**config.mk**
```make
export PLATFORM = ihp-sg13g2
export DESIGN_NAME = nxm_status
export DESIGN_NICKNAME = d
export VERILOG_FILES = /design/src/rtl/nxm_status.sv
export SDC_FILE = /design/constraint.sdc
export NUM_CORES = 1
export LEC_CHECK = 0
export BUFFER_PORTS_ARGS = -buffer_cell sg13g2_buf_2
export CORE_UTILIZATION = 35
export CTS_BUF_LIST = sg13g2_buf_4 sg13g2_buf_8
export DETAILED_ROUTE_END_ITERATION = 8
export PLACE_DENSITY = 0.63
export SYNTH_ARGS = -nofsm -noshare
export SYNTH_HDL_FRONTEND = slang
export SYNTH_SLANG_ARGS = --single-unit
```
**constraint.sdc**
```tcl
create_clock -name clk -period 2.21 [get_ports clk]
set_clock_uncertainty 0.05 [all_clocks]
set_input_delay 0.221 -clock clk [delete_from_list [all_inputs] [get_ports clk]]
set_output_delay 0.221 -clock clk [all_outputs]
set_load 0.1 [all_outputs]
```
**src/rtl/nxm_status.sv**
```systemverilog
`default_nettype none
// ============================================================================
// Module   : nxm_status
// Purpose  : Downstream consumer of the NXM bus monitor. Snapshots the
//            address of every CPU request, latches the address of the first
//            non-existent-memory cycle, keeps sticky error / overflow /
//            saturating event-count status readable and clearable by the CPU,
//            and raises a trap request toward microcode with a req/ack
//            handshake.
// Ports    : clk, rst          - clock, asynchronous active-high reset
//            cpuADDRO[0:35]    - CPU bus address (bits 14:35 are captured)
//            cpuREQO           - CPU bus request
//            nxmINTR           - one-cycle NXM timeout pulse
//            nxmTACK           - trap acknowledge from microcode
//            csrWR             - status write strobe
//            csrDATAI[0:35]    - write data, bit 0 = clear
//            csrDATAO[0:35]    - status read data
//            nxmTRAP           - trap request (level, registered)
//            nxmERR            - sticky error flag
// Revision : 1.0 - initial release
// ============================================================================
module nxm_status #(
  parameter int CNTW   = 4,
  parameter int TRAPEN = 1
) (
  input  logic        clk,
  input  logic        rst,
  input  logic [0:35] cpuADDRO,
  input  logic        cpuREQO,
  input  logic        nxmINTR,
  input  logic        nxmTACK,
  input  logic        csrWR,
  input  logic [0:35] csrDATAI,
  output logic [0:35] csrDATAO,
  output logic        nxmTRAP,
  output logic        nxmERR
);

  typedef enum logic [1:0] {
    IDLE = 2'd0,
    PEND = 2'd1,
    HELD = 2'd2
  } state_t;

  localparam logic [CNTW-1:0] CNT_ONE = CNTW'(1);
  localparam logic [CNTW-1:0] CNT_MAX = {CNTW{1'b1}};

  state_t          state_q, state_d;
  logic            req_dly_q, req_dly_d;
  logic [21:0]     req_addr_q, req_addr_d;
  logic [21:0]     err_addr_q, err_addr_d;
  logic            err_q, err_d;
  logic            ovf_q, ovf_d;
  logic [CNTW-1:0] cnt_q, cnt_d;
  logic            trap_q, trap_d;

  logic            clr;
  logic            first_evt;
  logic            unused_bits;

  // Only the low 22 address bits and the clear bit are architecturally used.
  assign unused_bits = ^{cpuADDRO[0:13], csrDATAI[1:35]};

  assign clr = csrWR & csrDATAI[0];

  // An event counts as "first" when nothing is latched yet, or when a clear
  // lands in the same cycle: the new event wins over the clear.
  assign first_evt = nxmINTR & ((state_q == IDLE) | clr);

  // --------------------------------------------------------------------------
  // Request snapshot: capture the address once per request rising edge.
  // --------------------------------------------------------------------------
  always_comb begin
    req_dly_d  = cpuREQO;
    req_addr_d = req_addr_q;
    if (cpuREQO && !req_dly_q) begin
      req_addr_d = cpuADDRO[14:35];
    end
  end

  // --------------------------------------------------------------------------
  // Status / FSM next-state logic.
  // --------------------------------------------------------------------------
  always_comb begin
    state_d    = state_q;
    err_d      = err_q;
    ovf_d      = ovf_q;
    cnt_d      = cnt_q;
    err_addr_d = err_addr_q;

    if (first_evt) begin
      err_d      = 1'b1;
      ovf_d      = 1'b0;
      cnt_d      = CNT_ONE;
      err_addr_d = req_addr_q;
      state_d    = (TRAPEN != 0) ? PEND : HELD;
    end else if (clr) begin
      // errADDR is deliberately retained so software can still read it.
      err_d   = 1'b0;
      ovf_d   = 1'b0;
      cnt_d   = '0;
      state_d = IDLE;
    end else begin
      case (state_q)
        PEND, HELD: begin
          if (nxmINTR) begin
            ovf_d = 1'b1;
            if (cnt_q != CNT_MAX) begin
              cnt_d = cnt_q + CNT_ONE;
            end
          end
          if ((state_q == PEND) && nxmTACK) begin
            state_d = HELD;
          end
        end
        default: begin
          state_d = state_q;
        end
      endcase
    end

    // Trap is a flop so no combinational path exists from nxmINTR/nxmTACK.
    trap_d = (TRAPEN != 0) && (state_d == PEND);
  end

  always_ff @(posedge clk or posedge rst) begin
    if (rst) begin
      state_q    <= IDLE;
      req_dly_q  <= 1'b0;
      req_addr_q <= '0;
      err_addr_q <= '0;
      err_q      <= 1'b0;
      ovf_q      <= 1'b0;
      cnt_q      <= '0;
      trap_q     <= 1'b0;
    end else begin
      state_q    <= state_d;
      req_dly_q  <= req_dly_d;
      req_addr_q <= req_addr_d;
      err_addr_q <= err_addr_d;
      err_q      <= err_d;
      ovf_q      <= ovf_d;
      cnt_q      <= cnt_d;
      trap_q     <= trap_d;
    end
  end

  // --------------------------------------------------------------------------
  // Read-back word: bit 0 ERR, bit 1 OVF, count MSB-first from bit 2,
  // zero fill up to bit 13, errADDR in 14:35.
  // --------------------------------------------------------------------------
  always_comb begin
    csrDATAO       = '0;
    csrDATAO[0]    = err_q;
    csrDATAO[1]    = ovf_q;
    for (int i = 0; i < CNTW; i++) begin
      csrDATAO[2+i] = cnt_q[CNTW-1-i];
    end
    csrDATAO[14:35] = err_addr_q;
  end

  assign nxmTRAP = trap_q;
  assign nxmERR  = err_q;

`ifndef SYNTHESIS
  always_ff @(posedge clk) begin
    if (!rst && first_evt) begin
      $display("nxm_status: NXM latched, address %06o", req_addr_q);
    end
  end
`endif

endmodule
`default_nettype wire
```
==> results.md, run 1 <==
- Nets: between 300 and 400
- Pwr dens: roughly 700 mW/mm^2
- Leakage power: 444 nW
- Post_cts resized: 0
- Crit share post-route: about three fifths
- #FFs+latches synth: 54
- Clk root buf: buf_4
- Die height: between 100 and 150 um
- Sequential Power Share: 53.7%
- CP max FO: 8
- DRT Pass-1 Iters: 4
- RSZ-0062 raised after global routing: false
- CTS Buf Count: 9
- Hold Buf Count CTS: 0
- Netlist cell types: 27
- Crit-path max cell delay: 0.33 ns
- Net Sw Power: roughly 0.0012 W
- Clock Power Share: 10.7%
- FF-to-FF setup slack: slightly above 0.9 ns
- Max Fclk: around 800 MHz
- Well Taps: 0
- Max-cap violations: 0
- Slew HR: between 80% and 90%
- Worst Hold Class: input pin to flip-flop
- Overall Power: roughly 0.0033 W
- Tot GR Track Use: under 10%
- Seq/Total Area, Yosys: between 60% and 70%
- # clock sinks: 54
- Reg-to-reg endpoint: err_addr_q[19]$_DFFE_PP0P_
- Initial antenna violation count: 0
- Syn. warnings: 1
- PortBufs: between 50 and 60
- Crit path DAT: ~1.4 ns
- Ratio of cells with drive above 1 in the final layout: around a third
- First-pass GRT wire length: between 10 and 15 mm
- Family with the most delay on the worst path: compound AO/OA/AOI/OAI gates
- Post-route core utilization: 41.4%
- Synth Instances: between 150 and 200
- Setup_tns: 0 ns
- Clock-pin slew on the worst setup and hold paths: about 0.05 ns
- DP Area: roughly 0.0046 mm^2
- # fillers: between 600 and 700
- Gate power share: a little over a third
- Latest clock arrival within the worst-skew pair: 0.23 ns
- Mapped cell area: 0.00407 mm^2
- Postcts setup bufs: 0
- Hold Path Origin: cpuREQO
- Drt first-iter violations: 46
- Total gr overflow: 0
- Critical Path, Cell by Cell: nor2_2, o21ai_1, buf_2, mux2_2
- H-tree levels: 3
- Vias: roughly 1300
- Pins over their fanout limit: 0
- Startpoint Class: flip-flop
- Hpwl dp: approximately 5.1 mm
- Final Max Slew Viols: 0
- Antenna Nets Post-Route: 0
- Row count: 28
- Number of global-route vias before repair: between 1000 and 1500
- Net Sw Frac: between 30 and 40%
- Hold Crit Depth: 1
- Die X: approximately 140 um
- WHS Endpoint: req_dly_q$_DFF_PP0_
- IO Count: around 120
- Reg2Reg Depth: 4
- Mean Syn Cell Area: approximately 26 um^2
- WP data required: roughly 2.3 ns
- Register Area: ~0.0026 mm^2
- Crit path time final: roughly 1.3 ns
- Routability cong.: 0.490
- Finish-stage setup viols: 0
- Slowest library cell on the worst path: o21ai_1
- Worst r2r src: state_q[1]$_DFF_PP0_
- Worst Max-Slew Pin Slew: around 0.4 ns
- Hold slack final: between 0.03 and 0.04 ns
- Core Footprint: about 0.011 mm^2
- Wire per inst: between 20 and 30 um
- # DRC: 0
- TritonCTS clock tree: done
- Die area: slightly above 0.02 mm^2
- Initial core utilization: between 30% and 40%
- Peak VDD IR: approximately 0.004 V
- Final instance area: about 0.0047 mm^2
- Vias/cell: between 5 and 6
- Syn-to-layout area delta: 15.5%
- Final WL: approximately 6.6 mm
- CP Capture Type: flip-flop
- Multi-input gate area: around 0.0012 mm^2
- Largest net degree at the start of global routing: 9
- Worst Path Buf+Inv: 1
- Status: completed
- # diodes: 0
- Crit Path Class: flip-flop to flip-flop
- Internal Pwr Total: 0.00210 W
- Endpoints failing hold: 0
- CTS max path bufs: 2
==> placed cells by master (no fill, tap or decap), types with 3 or more instances in the layout <==
cell	n
a21oi_1	3
and2_1	3
buf_1	14
buf_2	61
buf_4	9
dfrbpq_1	54
inv_1	7
mux2_1	39
mux2_2	5
nand2_1	5
o21ai_1	5
tielo	8
==> metrics by stage <==
step                std cells  setup WS, ns
floorplan                 164         0.785
CTS                       234         0.851
finish                    234         0.924
detailed placement        223         0.777
global placement          223         0.798
global route              234         0.752
==> power groups by stage <==
stage          sequential [W]  clock [W]  combinational [W]
3_5_place_dp          0.00177          0            0.00117
3_3_place_gp          0.00177          0            0.00117
4_1_cts               0.00176   0.000370            0.00117
2_1_floorplan         0.00242          0           0.000316
6_report              0.00175   0.000350            0.00116
5_1_grt               0.00178   0.000403            0.00121
==> cell usage after synthesis (all sizes together) <==
| cell | instances | area (um^2) |
|---|---|---|
| and3 | 2 | 25.4 |
| a22oi | 1 | 10.8 |
| and4 | 1 | 14.5 |
| buf | 16 | 214 |
| a21oi | 3 | 27.2 |
| xor2 | 1 | 14.5 |
| o21ai | 5 | 45.4 |
| a21o | 2 | 25.4 |
| inv | 5 | 27.2 |
| tielo | 1 | 7.26 |
| nand2 | 5 | 36.3 |
| nand3 | 2 | 18.1 |
| nor2 | 3 | 25.4 |
| dfrbpq | 54 | 2650 |
| a221oi | 2 | 29.0 |
| nand4 | 2 | 21.8 |
| and2 | 4 | 38.1 |
| nor2b | 3 | 30.8 |
| or2 | 1 | 9.07 |
| mux2 | 44 | 807 |
==> per-layer routing <==
metal   track usage, %  up-vias  wire length (um)
Metal1               -      728                 -
Metal2            11.6      597              3530
Metal4               0        0                27
Metal5               0        -                 0
Metal3            7.44        6              3000
==> worst max path at each step <==
stage | from | end | cells after the start
6_report | state_q[1]$_DFF_PP0_ | err_addr_q[19]$_DFFE_PP0P_ | 4
5_1_grt | state_q[1]$_DFF_PP0_ | err_addr_q[13]$_DFFE_PP0P_ | 4
4_1_cts | state_q[1]$_DFF_PP0_ | err_addr_q[19]$_DFFE_PP0P_ | 4
3_5_place_dp | csrDATAI[0] | err_addr_q[19]$_DFFE_PP0P_ | 5
3_3_place_gp | csrDATAI[0] | err_addr_q[20]$_DFFE_PP0P_ | 5
2_1_floorplan | rst | cnt_q[0]$_DFFE_PP0P_ | 1
==> logic make-up after synthesis <==
logic type	after synthesis	synth area share (%)
xor gates and xnor gates	1	0.356
AOI/OAI and AO/OA	13	3.38
and+or+nand+nor	23	5.39
DFF	54	64.9
other	1	0.178
muxes	44	19.8
buffers and inverters	21	5.92
==> area by class of cell <==
class / instances / area share [%]
clock buffer: 9 / 2.78
inverter: 5 / 0.578
multi-input combinational: 81 / 25.1
timing repair buffer: 75 / 13.9
sequential: 54 / 56.2
tie: 8 / 1.23
clock inverter: 2 / 0.231
==> registers in the layout, summed over array words and instances (netlist names) <==
register / count
err_addr_q: 22
state_q: 2
req_dly_q: 1
nxmTRAP: 1
ovf_q: 1
req_addr_q: 22
nxmERR: 1
cnt_q: 4
Note: power is estimated with default switching activity, not from simulation.
==> run 2: changes to the inputs <==
==> constraint.sdc (replaced) <==
create_clock -name clk -period 1.3 [get_ports clk]
set_clock_uncertainty 0.05 [all_clocks]
set_input_delay 0.13 -clock clk [delete_from_list [all_inputs] [get_ports clk]]
set_output_delay 0.13 -clock clk [all_outputs]
set_load 0.1 [all_outputs]
==> run 2 against run 1 <==
  * Flip-flop and latch count unchanged
  * Largest cell class unchanged
  * Count of clock-buffer cells in the layout unchanged
  * Combinational power up 72%
  * Final cell count up 2.6%
  * Critical endpoint is now req_addr_q[21]$_DFFE_PP0P_
  * Via count about the same
  * Die area unchanged
  * Worst hold slack worse by 0.0076 ns
  * Cell area up 2.4%
  * Clock power up 72%
  * Register-to-register slack worse by 0.75 ns
==> results.md, run 2 (synthesis results as in run 1) <==
- Crit share post-route: 86.4%
- Slew HR: approximately nine tenths
- Crit path DAT: approximately 1.2 ns
- Finish-stage setup viols: 0
- Hold Crit Depth: 2
- PortBufs: between 50 and 60
- Setup_tns: 0 ns
- Core Footprint: 0.0114 mm^2
- CP max FO: 8
- Worst Max-Slew Pin Slew: 0.230 ns
- Postcts setup bufs: 0
- Die X: ~140 um
- # clock sinks: between 50 and 60
- Tot GR Track Use: 4.53%
- Worst Hold Class: input pin to flip-flop
- Most common cell after layout, fill and taps aside: buf_2
- Die height: roughly 140 um
- Hold Buf Count CTS: 1
- First-pass GRT wire length: roughly 9.8 mm
- Endpoints failing hold: 0
- CTS max path bufs: 2
- Pins over their fanout limit: 0
- Final WL: 6.42 mm
- Clock-pin slew on the worst setup and hold paths: roughly 0.05 ns
- Crit Path Class: input pin to flip-flop
- FF-to-FF setup slack: between 0.15 and 0.2 ns
- Most frequent cells in the layout: buf_2 (61), dfrbpq_1 (54), mux2_1 (39)
- Largest net degree at the start of global routing: 9
- Hpwl dp: just over 5 mm
- Status: completed
- Latest clock arrival within the worst-skew pair: about 0.24 ns
- RSZ-0062 raised after global routing: false
- Antenna Nets Post-Route: 0
- Pwr dens: 1160 mW/mm^2
- # diodes: 0
- Drt first-iter violations: 67
- Max Fclk: between 800 and 900 MHz
- Reg2Reg Depth: 5
- H-tree levels: 3
- Startpoint Class: input pin
- Vias/cell: 5.54
- Final Max Slew Viols: 0
- Die area: slightly above 0.02 mm^2
- Leakage power: between 400 and 500 nW
- Syn-to-layout area delta: 18.3%
- Number of global-route vias before repair: around 1500
- Largest regs: err_addr_q x22, req_addr_q x22, cnt_q x4
- # DRC: 0
- Max-cap violations: 0
- TritonCTS clock tree: done
- Row count: 28
- Ratio of cells with drive above 1 in the final layout: between 30% and 40%
- Initial core utilization: between 30% and 40%
- Post-route core utilization: between 40% and 50%
- Routability cong.: between 0.5 and 0.6
- DRT Pass-1 Iters: 2
- Crit path time final: 1.12 ns
- IO Count: about 120
- WP data required: 1.37 ns
- CP Capture Type: flip-flop
- CTS Buf Count: 9
- Wire per inst: 26.7 um
- Clk root buf: buf_4
- Well Taps: 0
- Post_cts resized: 0
- Vias: approximately 1300
- Initial antenna violation count: 0
- Nets: 318
- Total gr overflow: 0
- Peak VDD IR: 0.00904 V
[run 2: worst paths after layout]
check / start / end
worst min-delay path: cpuADDRO[16] / req_addr_q[19]$_DFFE_PP0P_
worst max-delay path: cpuREQO / req_addr_q[21]$_DFFE_PP0P_
worst min register to register: ovf_q$_DFFE_PP0P_ / ovf_q$_DFFE_PP0P_
worst max register to register: state_q[1]$_DFF_PP0_ / err_addr_q[19]$_DFFE_PP0P_
min in group asynchronous: rst / err_addr_q[15]$_DFFE_PP0P_
max in group asynchronous: rst / err_addr_q[8]$_DFFE_PP0P_
[run 2: layout make-up]
class	count	area, um^2
fillers	686	6560
flip-flops and latches	54	2650
multi-input cells	81	1180
repair buffers	81	766
clock buffers	9	131
tie cells	8	58.1
inverters	5	29.0
clock inverters	2	10.9
[run 2: power by group]
group          internal [W]  switching (W)
Combinational      0.000506        0.00148
Sequential          0.00281       0.000161
Clock              0.000260       0.000342
[run 2: metrics by stage]
| step | worst slack, ns | hold WS (ns) | cells | cell area [um^2] | total power, W |
|---|---|---|---|---|---|
| 2_1_floorplan | 0.234 | 0.112 | 164 | 4130 | 0.00465 |
| 3_3_place_gp | 0.138 | 0.178 | 225 | 4610 | 0.00501 |
| 3_5_place_dp | 0.128 | 0.179 | 225 | 4610 | 0.00502 |
| 4_1_cts | 0.135 | 0.0112 | 237 | 4770 | 0.00562 |
| 5_1_grt | 0.0573 | 0.000771 | 240 | 4820 | 0.00577 |
| 6_report | 0.177 | 0.0280 | 240 | 4820 | 0.00557 |
[run 2: critical path, cell delays in order]
cell and delay, ns:
dlygate4sd3_1 0.34, buf_2 0.07, nor2b_2 0.23, buf_2 0.22, mux2_1 0.19
[run 2: per-layer routing]
metal | share of wire, % | wire length [um] | GRT usage (%) | vias to the layer above
Metal2 | 52 | 3310 | 10.5 | 593
Metal5 | 0 | 0 | 0 | -
Metal3 | 48 | 3100 | 7.88 | 0
Metal1 | - | - | - | 737
Metal4 | 0 | 0 | 0 | 0
==> run 3: changes to the inputs <==
--- a/config.mk
+++ b/config.mk
@@ -10,6 +10,7 @@
 export CTS_BUF_LIST = sg13g2_buf_4 sg13g2_buf_8
 export DETAILED_ROUTE_END_ITERATION = 8
 export PLACE_DENSITY = 0.63
+export SETUP_SLACK_MARGIN = 0.2
 export SYNTH_ARGS = -nofsm -noshare
 export SYNTH_HDL_FRONTEND = slang
 export SYNTH_SLANG_ARGS = --single-unit
==> run 3 against run 2 <==
  * Global-route usage barely moved
  * Worst hold slack barely moved
  * Non-clock buffer count rose by 5
  * Via count rose by 1.4%
  * Count of clock-buffer cells in the layout did not move
==> results.md, run 3 (synthesis results as in run 1) <==
- Routability cong.: around 0.50
- Core Footprint: around 0.011 mm^2
- Sequential Power Share: a little over half
- Pins over their fanout limit: 0
- Setup_tns: 0 ns
- Net Sw Frac: between 30% and 40%
- CP max FO: 8
- Max Fclk: 1000 MHz
- Well Taps: 0
- Max-cap violations: 0
- Start point of the critical path: state_q[0]$_DFF_PP0_
- # clock sinks: 54
- Final Max Slew Viols: 0
- DRT Pass-1 Iters: 2
- Peak VDD IR: around 0.0090 V
- Ratio of cells with drive above 1 in the final layout: a little over a third
- IO Count: roughly 120
- Die area: just over 0.02 mm^2
- DP Area: ~0.0046 mm^2
- Clk root buf: buf_4
- Largest regs: err_addr_q x22, req_addr_q x22, cnt_q x4
- Post-Layout Cell Count: ~250
- Row count: 28
- # diodes: 0
- Final instance area: 0.00486 mm^2
- Most common cell after layout, fill and taps aside: buf_2
- TritonCTS clock tree: done
- Final WL: ~6.5 mm
- Leakage power: approximately 430 nW
- Nets: approximately 320
- First-pass GRT wire length: 9.89 mm
- Number of global-route vias before repair: 1500
- Reg-to-reg endpoint: err_addr_q[19]$_DFFE_PP0P_
- Antenna Nets Post-Route: 0
- Largest net degree at the start of global routing: 9
- Total gr overflow: 0
- Cells after DPL: around 230
- CP Capture Type: flip-flop
- WP data required: 1.38 ns
- Startpoint Class: flip-flop
- PortBufs: 58
- Slew HR: 90.8%
- Pwr dens: between 1000 and 1500 mW/mm^2
- Worst r2r src: state_q[0]$_DFF_PP0_
- Hpwl dp: 5.03 mm
- Most frequent cells in the layout: buf_2 (63), dfrbpq_1 (52), mux2_1 (39)
- Die X: ~140 um
- Post-route core utilization: 42.7%
- Wire per inst: 26.5 um
- Worst Max-Slew Pin Slew: between 0.2 and 0.25 ns
- Reg2Reg Depth: 5
- Internal Pwr Total: ~0.0036 W
- Worst Hold Class: input pin to flip-flop
- Vias: around 1300
- # DRC: 0
- Gate power share: 36.1%
- Vias/cell: ~5.5
- Initial antenna violation count: 0
- Tot GR Track Use: under 10%
- Clock-pin slew on the worst setup and hold paths: roughly 0.05 ns
- Latest clock arrival within the worst-skew pair: roughly 0.24 ns
- Crit share post-route: between 70 and 80%
- Endpoints failing hold: 0
- Syn-to-layout area delta: 19.4%
- # fillers: between 600 and 700
- FF-to-FF setup slack: between 0.3 and 0.4 ns
- Die height: roughly 140 um
- Crit Path Class: flip-flop to flip-flop
- CTS Buf Count: 9
- Crit path time final: 1.00 ns
- Initial core utilization: between 30 and 40%
- Worst setup endpoint: err_addr_q[19]$_DFFE_PP0P_
- Clock Power Share: a little over a tenth
- Drt first-iter violations: 69
- Status: completed
- Crit path DAT: between 1 and 1.5 ns
- Finish-stage setup viols: 0
- RSZ-0062 raised after global routing: false
- H-tree levels: 3
- CTS max path bufs: 2
- Net Sw Power: between 0.0015 and 0.002 W
==> run 3: changes by cell type in the layout (fill, tap and decap cells not counted), sizes merged <==
cell	change
buf	+5
==> run 3: layer usage <==
| metal | wire [um] | vias up | global-route usage, % |
|---|---|---|---|
| Metal4 | 0 | 0 | 0 |
| Metal3 | 3110 | 0 | 7.87 |
| Metal5 | 0 | - | 0 |
| Metal2 | 3390 | 602 | 10.7 |
| Metal1 | - | 747 | - |
==> run 3: stage by stage <==
| stage | setup WS [ns] | total power (W) | hold WS (ns) |
|---|---|---|---|
| final | 0.300 | 0.00559 | 0.0280 |
| after global routing | 0.202 | 0.00580 | 0.000771 |
| after CTS | 0.215 | 0.00563 | 0.0112 |
| after detailed placement | 0.128 | 0.00502 | 0.179 |
| after global placement | 0.138 | 0.00501 | 0.178 |
| after floorplan | 0.234 | 0.00465 | 0.112 |
==> run 3: worst min-delay path by stage <==
stage,start,to,slack (ns),cells after the start
final,cpuADDRO[16],req_addr_q[19]$_DFFE_PP0P_,0.03,2
after global routing,cpuADDRO[19],req_addr_q[16]$_DFFE_PP0P_,0.0008,2
after CTS,cpuADDRO[15],req_addr_q[20]$_DFFE_PP0P_,0.01,2
after detailed placement,cpuREQO,req_dly_q$_DFF_PP0_,0.18,1
after global placement,cpuREQO,req_dly_q$_DFF_PP0_,0.18,1
after floorplan,cpuREQO,req_dly_q$_DFF_PP0_,0.11,0
==> run 3: repair_timing <==
item,CTS,global route
hold buffers,1,3
setup buffers,1,4
endpoints found under the setup margin,14,22
gates resized for setup,3,0
hold endpoints to repair,1,3
pin swaps,1,1
==> run 3: critical path, cell delays in order (launching register included) <==
cell      delay (ns)
dfrbpq_2        0.20
nor2_2          0.05
o21ai_1         0.14
buf_4           0.14
buf_4           0.12
mux2_2          0.19
==> run 3: layout make-up <==
class	instances	area, um^2	area share [%]
Sequential cell	54	2650	54.5
Clock buffer	9	131	2.69
Tie cell	8	58.1	1.19
Timing Repair Buffer	86	806	16.6
Multi-Input combinational cell	81	1180	24.3
Inverter	5	29.0	0.597
Clock inverter	2	10.9	0.224
==> run 3: power by group through the flow <==
stage	registers, W	logic, W	clock network, W
6_report	0.00297	0.00202	0.000603
5_1_grt	0.00302	0.00210	0.000684
4_1_cts	0.00299	0.00201	0.000624
3_5_place_dp	0.00301	0.00201	0
3_3_place_gp	0.00301	0.00200	0
2_1_floorplan	0.00411	0.000537	0
